**src/rtl/fetch_decode_stage.sv**
```systemverilog
// Purpose: PC owner, instruction-memory requester and IF/ID pipeline register for the ASIP front end.
// Latency: a response accepted with stall low appears in IF/ID on the same edge, giving 1 instr/cycle.
// Backpressure: stall parks one response in a skid slot and pauses requests; redirect flushes IF/ID.
module fetch_decode_stage #(
    parameter int                  ADDR_W    = 32,
    parameter int                  INSTR_W   = 32,
    parameter logic [ADDR_W-1:0]   RESET_PC  = '0,
    parameter int                  PC_STEP   = 4,
    parameter logic [INSTR_W-1:0]  NOP_INSTR = '0
) (
    input  logic               clk,
    input  logic               rst,
    output logic               imem_req,
    output logic [ADDR_W-1:0]  imem_addr,
    input  logic               imem_ready,
    input  logic [INSTR_W-1:0] imem_rdata,
    input  logic               stall,
    input  logic               redirect,
    input  logic [ADDR_W-1:0]  redirect_pc,
    output logic               id_valid,
    output logic [INSTR_W-1:0] id_instr,
    output logic [ADDR_W-1:0]  id_pc,
    output logic [ADDR_W-1:0]  id_pc_next,
    output logic [4:0]         id_opcode,
    output logic [2:0]         id_aluop
);

    // IDLE: one dead cycle after reset; REQ: request at pc; BUF: skid slot full, no request;
    // DRAIN: a redirected request is still outstanding and must complete before refetch.
    typedef enum logic [1:0] {
        IDLE  = 2'd0,
        REQ   = 2'd1,
        BUF   = 2'd2,
        DRAIN = 2'd3
    } state_t;

    localparam logic [ADDR_W-1:0] STEP = ADDR_W'(PC_STEP);

    state_t               state;
    state_t               state_nxt;
    logic [ADDR_W-1:0]    pc;
    logic [ADDR_W-1:0]    pc_nxt;
    logic [ADDR_W-1:0]    pend_tgt;
    logic [INSTR_W-1:0]   skid_instr;
    logic [ADDR_W-1:0]    skid_pc;

    // A response in REQ is usable only when no redirect squashes it.
    logic req_hit;
    logic load_from_mem;
    logic load_from_skid;
    logic park_in_skid;
    logic latch_target;

    assign req_hit        = (state == REQ) && imem_ready && !redirect;
    assign load_from_mem  = req_hit && !stall;
    assign park_in_skid   = req_hit && stall;
    assign load_from_skid = (state == BUF) && !stall && !redirect;
    // The outstanding request cannot be abandoned, so remember where to go once it completes.
    assign latch_target   = redirect && !imem_ready && ((state == REQ) || (state == DRAIN));

    // State register.
    always_ff @(posedge clk or negedge rst) begin
        if (!rst) begin
            state <= IDLE;
        end else begin
            state <= state_nxt;
        end
    end

    // Next-state decode.
    always_comb begin
        state_nxt = state;
        case (state)
            IDLE: state_nxt = REQ;
            REQ: begin
                if (imem_ready) begin
                    if (!redirect && stall) begin
                        state_nxt = BUF;
                    end else begin
                        state_nxt = REQ;
                    end
                end else if (redirect) begin
                    state_nxt = DRAIN;
                end
            end
            BUF: begin
                if (redirect || !stall) begin
                    state_nxt = REQ;
                end
            end
            DRAIN: begin
                if (imem_ready) begin
                    state_nxt = REQ;
                end
            end
            default: state_nxt = IDLE;
        endcase
    end

    // Request valid is a pure function of state; the address is always pc, which is frozen in DRAIN.
    always_comb begin
        imem_req  = (state == REQ) || (state == DRAIN);
        imem_addr = pc;
    end

    // Next PC: step on every accepted response, jump on redirect, resume at the latched target after a drain.
    always_comb begin
        pc_nxt = pc;
        case (state)
            IDLE: begin
                if (redirect) begin
                    pc_nxt = redirect_pc;
                end
            end
            REQ: begin
                if (imem_ready) begin
                    pc_nxt = redirect ? redirect_pc : pc + STEP;
                end
            end
            BUF: begin
                if (redirect) begin
                    pc_nxt = redirect_pc;
                end
            end
            DRAIN: begin
                if (imem_ready) begin
                    pc_nxt = redirect ? redirect_pc : pend_tgt;
                end
            end
            default: pc_nxt = pc;
        endcase
    end

    // PC register.
    always_ff @(posedge clk or negedge rst) begin
        if (!rst) begin
            pc <= RESET_PC;
        end else begin
            pc <= pc_nxt;
        end
    end

    // Pending redirect target; the latest redirect before the drain completes wins.
    always_ff @(posedge clk or negedge rst) begin
        if (!rst) begin
            pend_tgt <= '0;
        end else if (latch_target) begin
            pend_tgt <= redirect_pc;
        end
    end

    // Skid slot catches the response that arrives while the hazard unit stalls IF/ID.
    always_ff @(posedge clk or negedge rst) begin
        if (!rst) begin
            skid_instr <= NOP_INSTR;
            skid_pc    <= '0;
        end else if (park_in_skid) begin
            skid_instr <= imem_rdata;
            skid_pc    <= pc;
        end
    end

    // IF/ID register: redirect flush beats stall; id_pc is left alone on a flush.
    always_ff @(posedge clk or negedge rst) begin
        if (!rst) begin
            id_valid <= 1'b0;
            id_instr <= NOP_INSTR;
            id_pc    <= '0;
        end else if (redirect) begin
            id_valid <= 1'b0;
            id_instr <= NOP_INSTR;
        end else if (load_from_mem) begin
            id_valid <= 1'b1;
            id_instr <= imem_rdata;
            id_pc    <= pc;
        end else if (load_from_skid) begin
            id_valid <= 1'b1;
            id_instr <= skid_instr;
            id_pc    <= skid_pc;
        end
    end

    // Decode fields and the CALL link value.
    always_comb begin
        id_opcode  = id_instr[31:27];
        id_aluop   = id_instr[26:24];
        id_pc_next = id_pc + STEP;
    end

endmodule
```
**config.mk**
```make
export PLATFORM = ihp-sg13g2
export DESIGN_NAME = fetch_decode_stage
export DESIGN_NICKNAME = d
export VERILOG_FILES = /design/src/rtl/fetch_decode_stage.sv
export SDC_FILE = /design/constraint.sdc
export NUM_CORES = 1
export LEC_CHECK = 0
export BUFFER_PORTS_ARGS = -buffer_cell sg13g2_buf_2
export CORE_MARGIN = 20
export CORE_UTILIZATION = 40
export DETAILED_ROUTE_END_ITERATION = 8
export HOLD_SLACK_MARGIN = 0.15
export PLACE_DENSITY_LB_ADDON = 0.3
export SETUP_SLACK_MARGIN = 0.05
export SLEW_MARGIN = 20
export SYNTH_ARGS = -nofsm -noshare
export SYNTH_HDL_FRONTEND = slang
export SYNTH_SLANG_ARGS = --single-unit
```
**constraint.sdc**
```tcl
create_clock -name clk -period 3.7 [get_ports clk]
set_input_delay 0.555 -clock clk [delete_from_list [all_inputs] [get_ports clk]]
set_output_delay 0.555 -clock clk [all_outputs]
set_load 0.01 [all_outputs]
```
**ihp-sg13g2_excerpts/config.mk**
```make
# Some lines of ihp-sg13g2/config.mk
# A value set with ?= is a default, which the design's own settings replace.
export DONT_USE_CELLS += \
sg13g2_lgcp_1 \
sg13g2_sighold \
sg13g2_slgcp_1 \
sg13g2_dfrbp_2
export IO_PLACER_V ?= Metal2
export IO_PLACER_H ?= Metal3
export MIN_ROUTING_LAYER    ?= Metal2
export MAX_ROUTING_LAYER    ?= Metal5
```
**ihp-sg13g2_excerpts/tech.lef**
```lef
# Some lines of ihp-sg13g2/lef/sg13g2_tech.lef
LAYER Metal2
  TYPE ROUTING ;
  DIRECTION VERTICAL ;
  PITCH 0.48 ;
  WIDTH 0.20 ;
END Metal2
LAYER Metal3
  TYPE ROUTING ;
  DIRECTION HORIZONTAL ;
  PITCH 0.42 ;
  WIDTH 0.20 ;
END Metal3
LAYER Metal4
  TYPE ROUTING ;
  DIRECTION VERTICAL ;
  PITCH 0.48 ;
  WIDTH 0.20 ;
END Metal4
LAYER Metal5
  TYPE ROUTING ;
  DIRECTION HORIZONTAL ;
  PITCH 0.42 ;
  WIDTH 0.20 ;
END Metal5
# Some lines of ihp-sg13g2/lef/sg13g2_stdcell.lef
SITE CoreSite
  CLASS CORE ;
  SIZE 0.48 BY 3.78 ;
END CoreSite
```
**ihp-sg13g2_excerpts/setRC.tcl**
```tcl
# Some lines of ihp-sg13g2/setRC.tcl
# Resistance in kohm and capacitance in pF, per um of wire. Final timing uses extracted values instead.
set_layer_rc -layer Metal2 -resistance 2.53519E-03 -capacitance 1.69121E-04
set_layer_rc -layer Metal3 -resistance 1.54329E-03 -capacitance 1.82832E-04
set_layer_rc -layer Metal4 -resistance 6.31424E-04 -capacitance 1.66454E-04
set_layer_rc -layer Metal5 -resistance 6.84051E-04 -capacitance 8.57431E-05
set_wire_rc -signal -resistance 2.07259E-03 -capacitance 1.73072E-04
set_wire_rc -clock -resistance 2.48603E-03 -capacitance 1.44812E-04
```
**ihp-sg13g2_excerpts/cells.lib**
```liberty
/* Parts of the Liberty data used for synthesis and timing (excerpt, values as in the source).
   Cells: for some kinds of gate, the type with the most instances after synthesis (run 1). It also
   covers part of the worst setup path after synthesis (run 1). Delay tables are given for some arcs
   of that path, cut to the rows and columns near its slews and loads. Where several tables fit an
   arc's edges, the slowest sets its delay; tables that set no delay on this path are left out.
   Other cells, attributes and tables are omitted. */
/* ihp-sg13g2/lib/sg13g2_stdcell_typ_1p20V_25C.lib */
library (sg13g2_stdcell_typ_1p20V_25C) {
  delay_model : table_lookup;
  capacitive_load_unit (1,pf);
  leakage_power_unit : "1pW";
  time_unit : "1ns";
  voltage_unit : "1V";
  nom_temperature : 25;
  nom_voltage : 1.2;
  operating_conditions (sg13g2_stdcell_typ_1p20V_25C) {
    process : 1;
    temperature : 25;
    voltage : 1.2;
  }
  lu_table_template (TIMING_DELAY_7x7ds1) {
    variable_1 : input_net_transition;
    variable_2 : total_output_net_capacitance;
  }
  cell (sg13g2_buf_2) {
    area : 9.072;
    pin (X) {
      direction : "output";
      function : "A";
      timing () {
        related_pin : "A";
        timing_sense : positive_unate;
        timing_type : combinational;
        cell_fall (TIMING_DELAY_7x7ds1) {
          index_1 ("0.0186, 0.0966, 0.174");
          index_2 ("0.001, 0.0468");
          values ( \
            "0.0610477, 0.122568", \
            "0.0973287, 0.160149", \
            "0.121182, 0.185907" \
          );
        }
      }
    }
    pin (A) {
      direction : "input";
      capacitance : 0.00261926;
    }
  }
  cell (sg13g2_dfrbpq_1) {
    area : 48.9888;
    cell_leakage_power : 510.516;
    pin (Q) {
      direction : "output";
      function : "IQ";
      timing () {
        related_pin : "CLK";
        timing_sense : non_unate;
        timing_type : rising_edge;
        cell_rise (TIMING_DELAY_7x7ds1) {
          index_1 ("0.0186, 0.0966");
          index_2 ("0.001, 0.0234");
          values ( \
            "0.156312, 0.221556", \
            "0.193883, 0.259702" \
          );
        }
      }
    }
    pin (CLK) {
      direction : "input";
      capacitance : 0.00276968;
    }
    pin (D) {
      direction : "input";
      capacitance : 0.00141962;
    }
    pin (RESET_B) {
      direction : "input";
      capacitance : 0.00508666;
    }
    ff (IQ,IQN) {
      clear : "RESET_B'";
      clocked_on : "CLK";
      next_state : "D";
    }
  }
  cell (sg13g2_nand2_1) {
    area : 7.2576;
    cell_leakage_power : 81.2456;
    pin (Y) {
      direction : "output";
      function : "!(A*B)";
    }
    pin (A) {
      direction : "input";
      capacitance : 0.00288593;
    }
    pin (B) {
      direction : "input";
      capacitance : 0.00297812;
    }
  }
  cell (sg13g2_nand4_1) {
    area : 10.8864;
    pin (Y) {
      direction : "output";
      function : "!(A*B*C*D)";
      timing () {
        related_pin : "D";
        timing_sense : negative_unate;
        timing_type : combinational;
        cell_fall (TIMING_DELAY_7x7ds1) {
          index_1 ("0.174, 0.3294");
          index_2 ("0.001, 0.0234, 0.039");
          values ( \
            "0.1265, 0.313436, 0.436884", \
            "0.15249, 0.354015, 0.480567" \
          );
        }
      }
    }
    pin (A) {
      direction : "input";
      capacitance : 0.00287103;
    }
    pin (B) {
      direction : "input";
      capacitance : 0.00301034;
    }
    pin (C) {
      direction : "input";
      capacitance : 0.00302907;
    }
    pin (D) {
      direction : "input";
      capacitance : 0.00299934;
    }
  }
  cell (sg13g2_nor4_2) {
    area : 21.7728;
    pin (Y) {
      direction : "output";
      function : "!(A+B+C+D)";
      timing () {
        related_pin : "A";
        timing_sense : negative_unate;
        timing_type : combinational;
        cell_rise (TIMING_DELAY_7x7ds1) {
          index_1 ("0.0186, 0.0966");
          index_2 ("0.001, 0.0468");
          values ( \
            "0.111204, 0.386114", \
            "0.13666, 0.41212" \
          );
        }
      }
    }
    pin (A) {
      direction : "input";
      capacitance : 0.00575888;
    }
    pin (B) {
      direction : "input";
      capacitance : 0.00571716;
    }
    pin (C) {
      direction : "input";
      capacitance : 0.00567206;
    }
    pin (D) {
      direction : "input";
      capacitance : 0.00553397;
    }
  }
  cell (sg13g2_o21ai_1) {
    area : 9.072;
    cell_leakage_power : 126.64;
    pin (Y) {
      direction : "output";
      function : "!((A1+A2)*B1)";
    }
    pin (A1) {
      direction : "input";
      capacitance : 0.00337155;
    }
    pin (A2) {
      direction : "input";
      capacitance : 0.0033406;
    }
    pin (B1) {
      direction : "input";
      capacitance : 0.00320963;
    }
  }
  cell (sg13g2_xnor2_1) {
    area : 14.5152;
    pin (Y) {
      direction : "output";
      function : "!(A^B)";
      timing () {
        related_pin : "B";
        timing_sense : positive_unate;
        timing_type : combinational;
        when : "A";
        cell_fall (TIMING_DELAY_7x7ds1) {
          index_1 ("0.0966, 0.174");
          index_2 ("0.001, 0.0234");
          values ( \
            "0.103958, 0.197621", \
            "0.124748, 0.219568" \
          );
        }
      }
    }
    pin (A) {
      direction : "input";
      capacitance : 0.00562179;
    }
    pin (B) {
      direction : "input";
      capacitance : 0.00508831;
    }
  }
}
```
## Cells and area after synthesis (run 1), for the excerpt's cell types

Cells by type:

| cell type | number | area of all instances (sq um) |
|---|---|---|
| dfrbpq_1 | 195 | 9552.8 |
| nand2_1 | 136 | 987.0 |
| o21ai_1 | 118 | 1070.5 |
| xnor2_1 | 25 | 362.9 |
| nand4_1 | 16 | 174.2 |
| buf_2 | 15 | 136.1 |
| nor4_2 | 2 | 43.5 |
| other types (25) | 527 | 5610.5 |
| all cells | 1034 | 17937.6 |

## Slew, load and delay along the worst setup path after synthesis (run 1)

Ideal clock, no wire load.

| launch | value |
|---|---|
| path type | reg2out |
| launch clock arrival | 0.0000 ns |

Arcs:

| cell type | timing arc | transitions | input slew (ns) | output load (pF) | arc delay (ns) |
|---|---|---|---|---|---|
| dfrbpq_1 | CLK to Q | rise to rise | 0.0000 | 0.0127 | 0.1812 |
| buf_2 | A to X | rise to rise | 0.0619 | 0.0199 | 0.1060 |
| and4_1 | A to X | rise to rise | 0.0529 | 0.0023 | 0.1318 |
| buf_1 | A to X | rise to rise | 0.0373 | 0.0140 | 0.0959 |
| nand4_1 | C to Y | rise to fall | 0.0669 | 0.0026 | 0.1078 |
| buf_2 | A to X | fall to fall | 0.0819 | 0.0257 | 0.1242 |
| nor4_2 | A to Y | fall to rise | 0.0528 | 0.0176 | 0.2224 |
| nand4_1 | D to Y | rise to fall | 0.2206 | 0.0051 | 0.1690 |
| xnor2_1 | B to Y | fall to fall | 0.1064 | 0.0100 | 0.1443 |

| at the end point | value |
|---|---|
| arrival | 1.2827 ns |
| data required time | 3.1450 ns |
| slack | 1.8623 ns |

==> results of run 1 <==
[logic make-up after synthesis]
logic type / count (synthesis) / share of synthesized area [%]
simple gates: 334 / 16.0
mux: 90 / 9.10
buf+inv: 159 / 6.40
flops: 195 / 53.3
compound gates: 219 / 12.2
xor+xnor: 37 / 2.99
[cell usage after synthesis, types with 16 or more instances]
| master | n |
|---|---|
| nor2_1 | 44 |
| buf_1 | 81 |
| xnor2_1 | 25 |
| nand4_1 | 16 |
| nand2b_1 | 20 |
| a22oi_1 | 37 |
| mux2_1 | 90 |
| a21oi_1 | 36 |
| nand2_1 | 136 |
| a221oi_1 | 19 |
| o21ai_1 | 118 |
| dfrbpq_1 | 195 |
| inv_1 | 56 |
| nand3_1 | 50 |
[state kept, by name, indices dropped and copies added, names as in the netlist]
register	cells
skid_pc	32
id_instr	32
id_pc	32
state	2
skid_instr	32
pend_tgt	32
imem_addr	32
id_valid	1
[worst max-delay path, stage by stage, from the launching register on]
cell and delay, ns:
dfrbpq_1 0.26, and4_1 0.23, nand4_1 0.42, nor4_2 0.33, nand4_1 0.21, xnor2_1 0.13, buf_2 0.09
[worst min path at each step]
| stage | from | to | slack (ns) | depth (start not counted) |
|---|---|---|---|---|
| 6_report | skid_instr[31]$_DFFE_PN0P_ | skid_instr[31]$_DFFE_PN0P_ | 0.28 | 2 |
| 5_1_grt | skid_instr[31]$_DFFE_PN0P_ | skid_instr[31]$_DFFE_PN0P_ | 0.30 | 2 |
| 4_1_cts | skid_instr[20]$_DFFE_PN0P_ | skid_instr[20]$_DFFE_PN0P_ | 0.28 | 2 |
| 3_5_place_dp | skid_instr[20]$_DFFE_PN0P_ | skid_instr[20]$_DFFE_PN0P_ | 0.28 | 2 |
| 3_3_place_gp | skid_pc[21]$_DFFE_PN0P_ | skid_pc[21]$_DFFE_PN0P_ | 0.27 | 2 |
| 2_1_floorplan | skid_instr[0]$_DFFE_PN0P_ | skid_instr[0]$_DFFE_PN0P_ | 0.26 | 2 |
[power by group through the flow]
stage                     sequential, uW  clock [uW]  combinational [uW]
after global placement              3820           0                 950
final                               3800        1930                 961
after detailed placement            3830           0                 965
after global routing                3860        2040                1060
after floorplan                     3740           0                 539
after CTS                           3810        1950                 972
[per-stage QoR]
step	hold WS, ns	power [uW]	cells	utilization (%)	instance area [um^2]
floorplan	0.263	4280	1034	-	17900
global placement	0.274	4770	1254	45.1	19800
detailed placement	0.277	4790	1254	45.1	19800
CTS	0.285	6730	1306	48.6	21300
global route	0.296	6970	1306	48.6	21300
finish	0.282	6690	1306	48.6	21300
[routing by layer]
metal / global-route usage (%) / vias up / wire length (um)
Metal1: - / 4263 / -
Metal2: 20.0 / 3885 / 20700
Metal3: 14.7 / 148 / 19700
Metal4: 0.0346 / 2 / 1090
Metal5: 0 / - / 13
[layout make-up]
cell class | instances | area, um^2 | area share (%)
timing repair buffer | 323 | 2720 | 12.8
multi-input combinational | 680 | 7240 | 33.9
clock buffer | 49 | 1500 | 7.05
inverter | 56 | 305 | 1.43
sequential | 195 | 9550 | 44.8
clock inverter | 3 | 16.3 | 0.0765
==> results.yml, run 1 <==
global_route:
  antenna_found_initial: 0
  grt_use_total_pct: 8.54
  grt_pass1_wl_um: 62300
  grt_max_degree: 17
  overflow: 0
  grt_pass1_vias: 8694
power:
  p_sw_uw: 1440
  clock_power_share_pct: 28.8
  power_leakage_uw: 1.54
  power.internal_uw: 5250
  p_seq_share_pct: 56.8
  power_frac_comb_pct: 14.4
  vdd_drop_max_uv: 10400
  switching_share_pct: 21.6
  p_per_area_mw_per_mm2: 314
logic_synthesis:
  syn-cell-area_mm2: 0.0179
  syn-num-nets: 1103
  yosys.cell_types.count: 32
  syn_avg_cell_area_um2: 17.3
  yosysTopAreaCellShare_pct: 53.3
  yosysTopAreaCell: "dfrbpq_1"
  ys_seq_elements: 195
  synthFlopType: "dfrbpq_1"
  syn_inst: 1034
  ys_warn_count: 1
  synth_area_leaders: "dfrbpq_1, mux2_1, o21ai_1, nand2_1, buf_1"
  yosysSeqAreaShare_pct: 53.3
detailed_routing:
  dr.first_iter.drc_count: 437
  firstDrtPassIters: 5
  drc_errors: 0
  avgRoutedWirePerCell_um: 31.7
  ant_nets: 0
  drt-total-wl_um: 41400
  vias: 8298
  avgViaCountPerCell: 6.35
clock_tree:
  cts_buffers: 49
  cts_tree: "done"
  insertion_delay_ns: 0.37
  cts-root-buf: "buf_8"
  cts_resized: 0
  cts_buffer_depth: 3
  htree_levels: 5
  clk_pin_slew_ns: 0.03
  cts_setup_buffers: 0
  cts_sinks: 195
  cts_hold_buf: 0
cells_and_area:
  drive_gt1_share_pct: 20.0
  mostFrequentLayoutCells: "buf_2, dfrbpq_1, nand2_1, o21ai_1, buf_1"
  areaGrowthSynthToFinish_pct: 18.9
  fin_nets: 1374
  fill_cells: 2552
  antenna_cells: 0
  final_common_cell: "buf_2"
sta:
  setup_slack_ns: 1.12
  slew_headroom_pct: 76.1
  fin_crit_sh_pct: 69.8
  finalCriticalPeriod_ns: 2.58
  tightest_slew_ns: 0.599
  finalHoldViolCount: 0
  fmax_mhz: 387
  setup_viol: 0
  fin_skew_ns: 0.00927
  setup-tns-final_ns: 0
  grt_setup_unrepaired: "false"
  final_max_slew_viol_count: 0
  drv_fanout: 1
hold_path:
  hp-class: "reg -> reg"
floorplan:
  n_tap_cell: 0
  initial_core_util_pct: 40.9
  die_h_um: 252
  die_w_um: 252
  dieArea_mm2: 0.0634
  rows: 55
  boundaryPins: 207
  core_mm2: 0.0439
placement:
  io_buffers: 206
  dp_hpwl_um: 32500
  gp_congestion: 0.520
  place_ws_ns: 1.46
worst_setup_path:
  r2r_end: "id_pc[1]$_DFFE_PN0P_"
  ff2ff_setup_slack_ns: 1.61
  end_kind: "output port"
  reg2reg_from: "state[0]$_DFFE_PN0P_"
  ff2ff_path_depth: 9
  cp-endpoint: "id_pc_next[31]"
  start_kind: "register"
  criticalPathCategory: "reg -> out"
  cp.required_ns: 3.14
  crit_fanout: 7
  critPathLaunch: "id_pc[2]$_DFFE_PN0P_"
  cp.arrival_ns: 2.03
job:
  drv_cap: 0
outcome:
  violations: "max-fanout violations"
  status: "finished, violations left"
Power figures use the tool's default switching activity.
==> run 2: changes to the inputs <==
clock period = 2.2 ns   (was 3.7 ns; I/O delays follow)
==> run 2 against run 1 <==
The run still ends with max-fanout violations unresolved. Register-to-register slack lost 1.2 ns. Clock skew shrank 0.00088 ns. Global-route usage grew 0.15 points. Largest cell class unchanged. Sequential power grew 68%. Combinational power grew 75%. Highest routed layer unchanged. Critical path depth grew 2. Critical path type unchanged. Sequential cell count is the same. Final cell count grew 4.8%. Routed wire length grew 2.2%.
==> results.yml, run 2 (synthesized netlist as in run 1, its figures left out) <==
worst_setup_path:
  cp.required_ns: 1.87
  ff2ff_setup_slack_ns: 0.46
  start_kind: "register"
  r2r_end: "imem_addr[22]$_DFFE_PN0P_"
  ff2ff_path_depth: 5
  criticalPathCategory: "reg -> out"
  crit_fanout: 5
  critPathLaunch: "id_pc[4]$_DFFE_PN0P_"
  reg2reg_from: "imem_addr[4]$_DFFE_PN0P_"
  cp-endpoint: "id_pc_next[30]"
  end_kind: "output port"
  cp.arrival_ns: 1.69
job:
  drv_cap: 0
power:
  clock_power_share_pct: 28.6
  power.internal_uw: 8880
  p_seq_share_pct: 56.6
  p_sw_uw: 2410
  power_frac_comb_pct: 14.8
  vdd_drop_max_uv: 19300
  power_leakage_uw: 1.50
  switching_share_pct: 21.4
  fin_total_pwr_uw: 11300
  p_per_area_mw_per_mm2: 507
detailed_routing:
  firstDrtPassIters: 4
  drt-total-wl_um: 42400
  drc_errors: 0
  dr.first_iter.drc_count: 430
  avgRoutedWirePerCell_um: 30.9
  avgViaCountPerCell: 6.28
  ant_nets: 0
  vias: 8604
clock_tree:
  htree_levels: 5
  cts_buffers: 49
  cts_tree: "done"
  clk_pin_slew_ns: 0.03
  cts_buffer_depth: 3
  cts-root-buf: "buf_8"
  cts_sinks: 195
  insertion_delay_ns: 0.37
floorplan:
  n_tap_cell: 0
  boundaryPins: 207
  rows: 55
  die_h_um: 252
  core_mm2: 0.0439
  initial_core_util_pct: 40.9
  dieArea_mm2: 0.0634
  die_w_um: 252
cells_and_area:
  antenna_cells: 0
  mostFrequentLayoutCells: "buf_2, dfrbpq_1, nand2_1, o21ai_1, buf_1"
  final_common_cell: "buf_2"
  fin_util_pct: 50.8
  drive_gt1_share_pct: 20.5
  fin_nets: 1437
  areaGrowthSynthToFinish_pct: 24.3
global_route:
  grt_use_metal3_pct: 15.0
  grt_use_total_pct: 8.69
  grt_busiest_layer: "Metal2"
  grt_pass1_vias: 8920
  grt_max_degree: 17
  grt_use_metal4_pct: 0.0623
  grt_util_metal2_pct: 20.2
  antenna_found_initial: 0
  grt_pass1_wl_um: 63600
  overflow: 0
sta:
  fin_skew_ns: 0.00839
  tightest_slew_ns: 0.445
  slew_headroom_pct: 82.2
  finalCriticalPeriod_ns: 2.02
  setup_viol: 0
  final_max_slew_viol_count: 0
  drv_fanout: 1
  fmax_mhz: 495
  setup_slack_ns: 0.181
  grt_setup_unrepaired: "false"
  holdWs_ns: 0.163
  finalHoldViolCount: 0
  setup-tns-final_ns: 0
  fin_crit_sh_pct: 91.8
placement:
  io_buffers: 206
  dp_hpwl_um: 32900
  gp_congestion: 0.520
  place_ws_ns: 0.336
outcome:
  violations: "max-fanout violations"
  status: "finished, violations left"
hold_path:
  hp-class: "in -> reg"
[run 2: cell types whose count changed in the layout (fill, tap and decap cells not counted), moves of 2 or more]
cell / before / now
buf_1: 115 / 117
dlygate4sd3_1: 0 / 45
dfrbpq_1: 195 / 193
dfrbpq_2: 0 / 2
buf_4: 0 / 4
buf_8: 33 / 35
buf_2: 208 / 218
[run 2: routing by layer]
metal / routed length, um / part of all wire (%)
Metal5: 20 / 0.047
Metal2: 21200 / 50
Metal3: 20100 / 48
Metal4: 985 / 2.3
[run 2: area by class of cell]
cell class              instances  area (um^2)
fillers                      2480        21600
flip-flops and latches        195         9560
multi-input cells             680         7240
repair buffers                386         3670
clock buffers                  49         1500
inverters                      56          305
clock inverters                 3         16.3
[run 2: worst min path at each step]
| stage | startpoint | to | slack [ns] | cells past startpoint |
|---|---|---|---|---|
| 4_1_cts | imem_rdata[25] | id_instr[25]$_DFFE_PN0P_ | 0.15 | 3 |
| 2_1_floorplan | skid_instr[0]$_DFFE_PN0P_ | skid_instr[0]$_DFFE_PN0P_ | 0.26 | 2 |
| 5_1_grt | imem_rdata[25] | skid_instr[25]$_DFFE_PN0P_ | 0.15 | 3 |
| 6_report | redirect_pc[31] | pend_tgt[31]$_DFFE_PN0P_ | 0.16 | 2 |
| 3_3_place_gp | skid_instr[6]$_DFFE_PN0P_ | skid_instr[6]$_DFFE_PN0P_ | 0.27 | 2 |
| 3_5_place_dp | skid_pc[9]$_DFFE_PN0P_ | skid_pc[9]$_DFFE_PN0P_ | 0.28 | 2 |
[run 2: timing repair]
item	4_1_cts	5_1_grt
endpoints found under the hold margin	64	5
setup endpoints to repair	11	8
pin swaps	2	2
gates resized for setup	0	4
setup buffers	1	2
gates cloned	0	0
hold buffers	40	5
[run 2: power groups by stage]
| stage | clock network [uW] | registers (uW) | logic [uW] |
|---|---|---|---|
| 5_1_grt | 3420 | 6480 | 1860 |
| 4_1_cts | 3270 | 6400 | 1690 |
| 3_5_place_dp | 0 | 6430 | 1640 |
| 3_3_place_gp | 0 | 6410 | 1620 |
| 2_1_floorplan | 0 | 6290 | 906 |
| 6_report | 3230 | 6390 | 1680 |
[run 2: critical path, stage by stage, from the launching register on]
cell	delay [ns]
dfrbpq_1	0.22
and4_2	0.23
nand4_1	0.13
buf_4	0.12
nor4_2	0.14
buf_2	0.15
nand4_1	0.13
xnor2_1	0.12
buf_2	0.09
[run 2: through the flow]
stage          area, um^2  std cells
2_1_floorplan       17900       1034
3_3_place_gp        20000       1269
3_5_place_dp        20000       1269
4_1_cts             22200       1362
5_1_grt             22300       1369
6_report            22300       1369
==> run 3: changes to the inputs <==
CORE_UTILIZATION = 38   (was 40)
==> run 3 against run 2 <==
The flow still finishes with violations (max-fanout violations). Non-clock buffer count rose by 21. Clock-buffer cell count did not move. Clock power barely moved. Highest routed layer is now Metal4. Worst setup slack improved by 0.0083 ns. Critical path depth rose by 1. Sequential cell count did not move.
==> results.yml, run 3 (synthesized netlist as in run 1, its figures left out) <==
floorplan:
  die_h_um: 257
  rows: 56
  initial_core_util_pct: 39.1
  n_tap_cell: 0
  core_mm2: 0.0459
  dieArea_mm2: 0.0662
  boundaryPins: 207
  die_w_um: 257
sta:
  fmax_mhz: 497
  finalCriticalPeriod_ns: 2.01
  fin_crit_sh_pct: 91.4
  finalHoldViolCount: 0
  setup-tns-final_ns: 0
  drv_fanout: 1
  grt_setup_unrepaired: "false"
  fin_skew_ns: 0.0105
  slew_headroom_pct: 80.8
  setup_viol: 0
  tightest_slew_ns: 0.481
  final_max_slew_viol_count: 0
outcome:
  violations: "max-fanout violations"
  status: "finished, violations left"
clock_tree:
  cts_sinks: 195
  htree_levels: 5
  cts_buffers: 49
  cts-root-buf: "buf_8"
  clk_pin_slew_ns: 0.03
  insertion_delay_ns: 0.38
  cts_tree: "done"
  cts_buffer_depth: 3
global_route:
  grt_pass1_vias: 9026
  grt_max_degree: 17
  overflow: 0
  antenna_found_initial: 0
  grt_pass1_wl_um: 63300
  grt_use_total_pct: 8.25
worst_setup_path:
  cp_num_buf_inv: 4
  crit_fanout: 4
  end_kind: "output port"
  crit_slowest_cell: "and4_2"
  cp.required_ns: 1.87
  start_kind: "register"
  cpMostUsedCell: "buf_2"
  cp.arrival_ns: 1.68
  path_cells: "and4_2 > nand4_1 > buf_4 > buf_2 > nor3_2 > buf_2 > nand3_1 > xnor2_1 > buf_2"
  slowest_delay_ns: 0.22
  ff2ff_setup_slack_ns: 0.45
  criticalPathCategory: "reg -> out"
  crit_family: "simple AND/OR/NAND/NOR gates"
cells_and_area:
  areaGrowthSynthToFinish_pct: 25.1
  drive_gt1_share_pct: 20.0
  mostFrequentLayoutCells: "buf_2, dfrbpq_1, buf_1, nand2_1, o21ai_1"
  fin_nets: 1458
  final_common_cell: "buf_2"
  fin_area_mm2: 0.0224
  antenna_cells: 0
power:
  p_sw_uw: 2410
  switching_share_pct: 21.3
  p_seq_share_pct: 56.4
  p_per_area_mw_per_mm2: 504
  clock_power_share_pct: 28.6
  power_frac_comb_pct: 15.0
  vdd_drop_max_uv: 5690
  power.internal_uw: 8890
  power_leakage_uw: 1.62
placement:
  placed_area_mm2: 0.0200
  io_buffers: 206
  gp_congestion: 0.520
  dp_hpwl_um: 32900
hold_path:
  hp-class: "in -> reg"
detailed_routing:
  avgRoutedWirePerCell_um: 30.3
  dr.first_iter.drc_count: 382
  vias: 8494
  ant_nets: 0
  avgViaCountPerCell: 6.11
  firstDrtPassIters: 4
  drc_errors: 0
  drt-total-wl_um: 42100
job:
  drv_cap: 0
## run 3: metal layers
metal	GRT usage [%]	wire length [um]	share of wire (%)
Metal5	0	0	0
Metal4	0.0396	728	1.7
Metal3	14.1	19800	47
Metal2	19.4	21500	51
## run 3: area by class of cell
| class | count | area [um^2] |
|---|---|---|
| Fill cell | 2665 | 23500 |
| Sequential cell | 195 | 9560 |
| Clock inverter | 3 | 16.3 |
| Timing Repair Buffer | 407 | 3820 |
| Multi-Input combinational cell | 680 | 7240 |
| Inverter | 56 | 305 |
| Clock buffer | 49 | 1500 |
## run 3: path summary, 6_finish.rpt
check                      cells after the start                          to                       start
setup / recovery                               9              id_pc_next[25]        id_pc[5]$_DFFE_PN0P_
hold / removal                                 2    pend_tgt[30]$_DFFE_PN0P_             redirect_pc[30]
setup reg to reg                               7     skid_pc[30]$_DFFE_PN0P_        state[0]$_DFFE_PN0P_
hold reg to reg                                2  skid_instr[22]$_DFFE_PN0P_  skid_instr[22]$_DFFE_PN0P_
max in group asynchronous                      4    id_instr[10]$_DFFE_PN0P_                         rst
min in group asynchronous                      1    imem_addr[2]$_DFFE_PN0P_                         rst
## run 3: power groups by stage
stage / registers [uW] / logic [uW] / clock network (uW)
after global placement: 6400 / 1620 / 0
final: 6380 / 1690 / 3230
after global routing: 6470 / 1870 / 3410
after floorplan: 6290 / 906 / 0
after CTS: 6380 / 1690 / 3260
after detailed placement: 6420 / 1640 / 0
## run 3: per-stage QoR
stage	util [%]	power [uW]	cells	hold slack, ns	setup WS, ns
2_1_floorplan	-	7190	1034	0.263	0.587
3_3_place_gp	43.6	8020	1275	0.272	0.387
3_5_place_dp	43.6	8060	1275	0.276	0.344
4_1_cts	48.5	11300	1371	0.151	0.0655
5_1_grt	48.9	11700	1390	0.153	0.0412
6_report	48.9	11300	1390	0.168	0.189
## run 3: timing repair
action                                  in CTS  in global routing
endpoints found under the setup margin      10                 11
hold endpoints to repair                    73                  6
hold buffers                                43                  5
gates resized for setup                      0                  5
pin swaps                                    2                  4
setup buffers                                1                 14
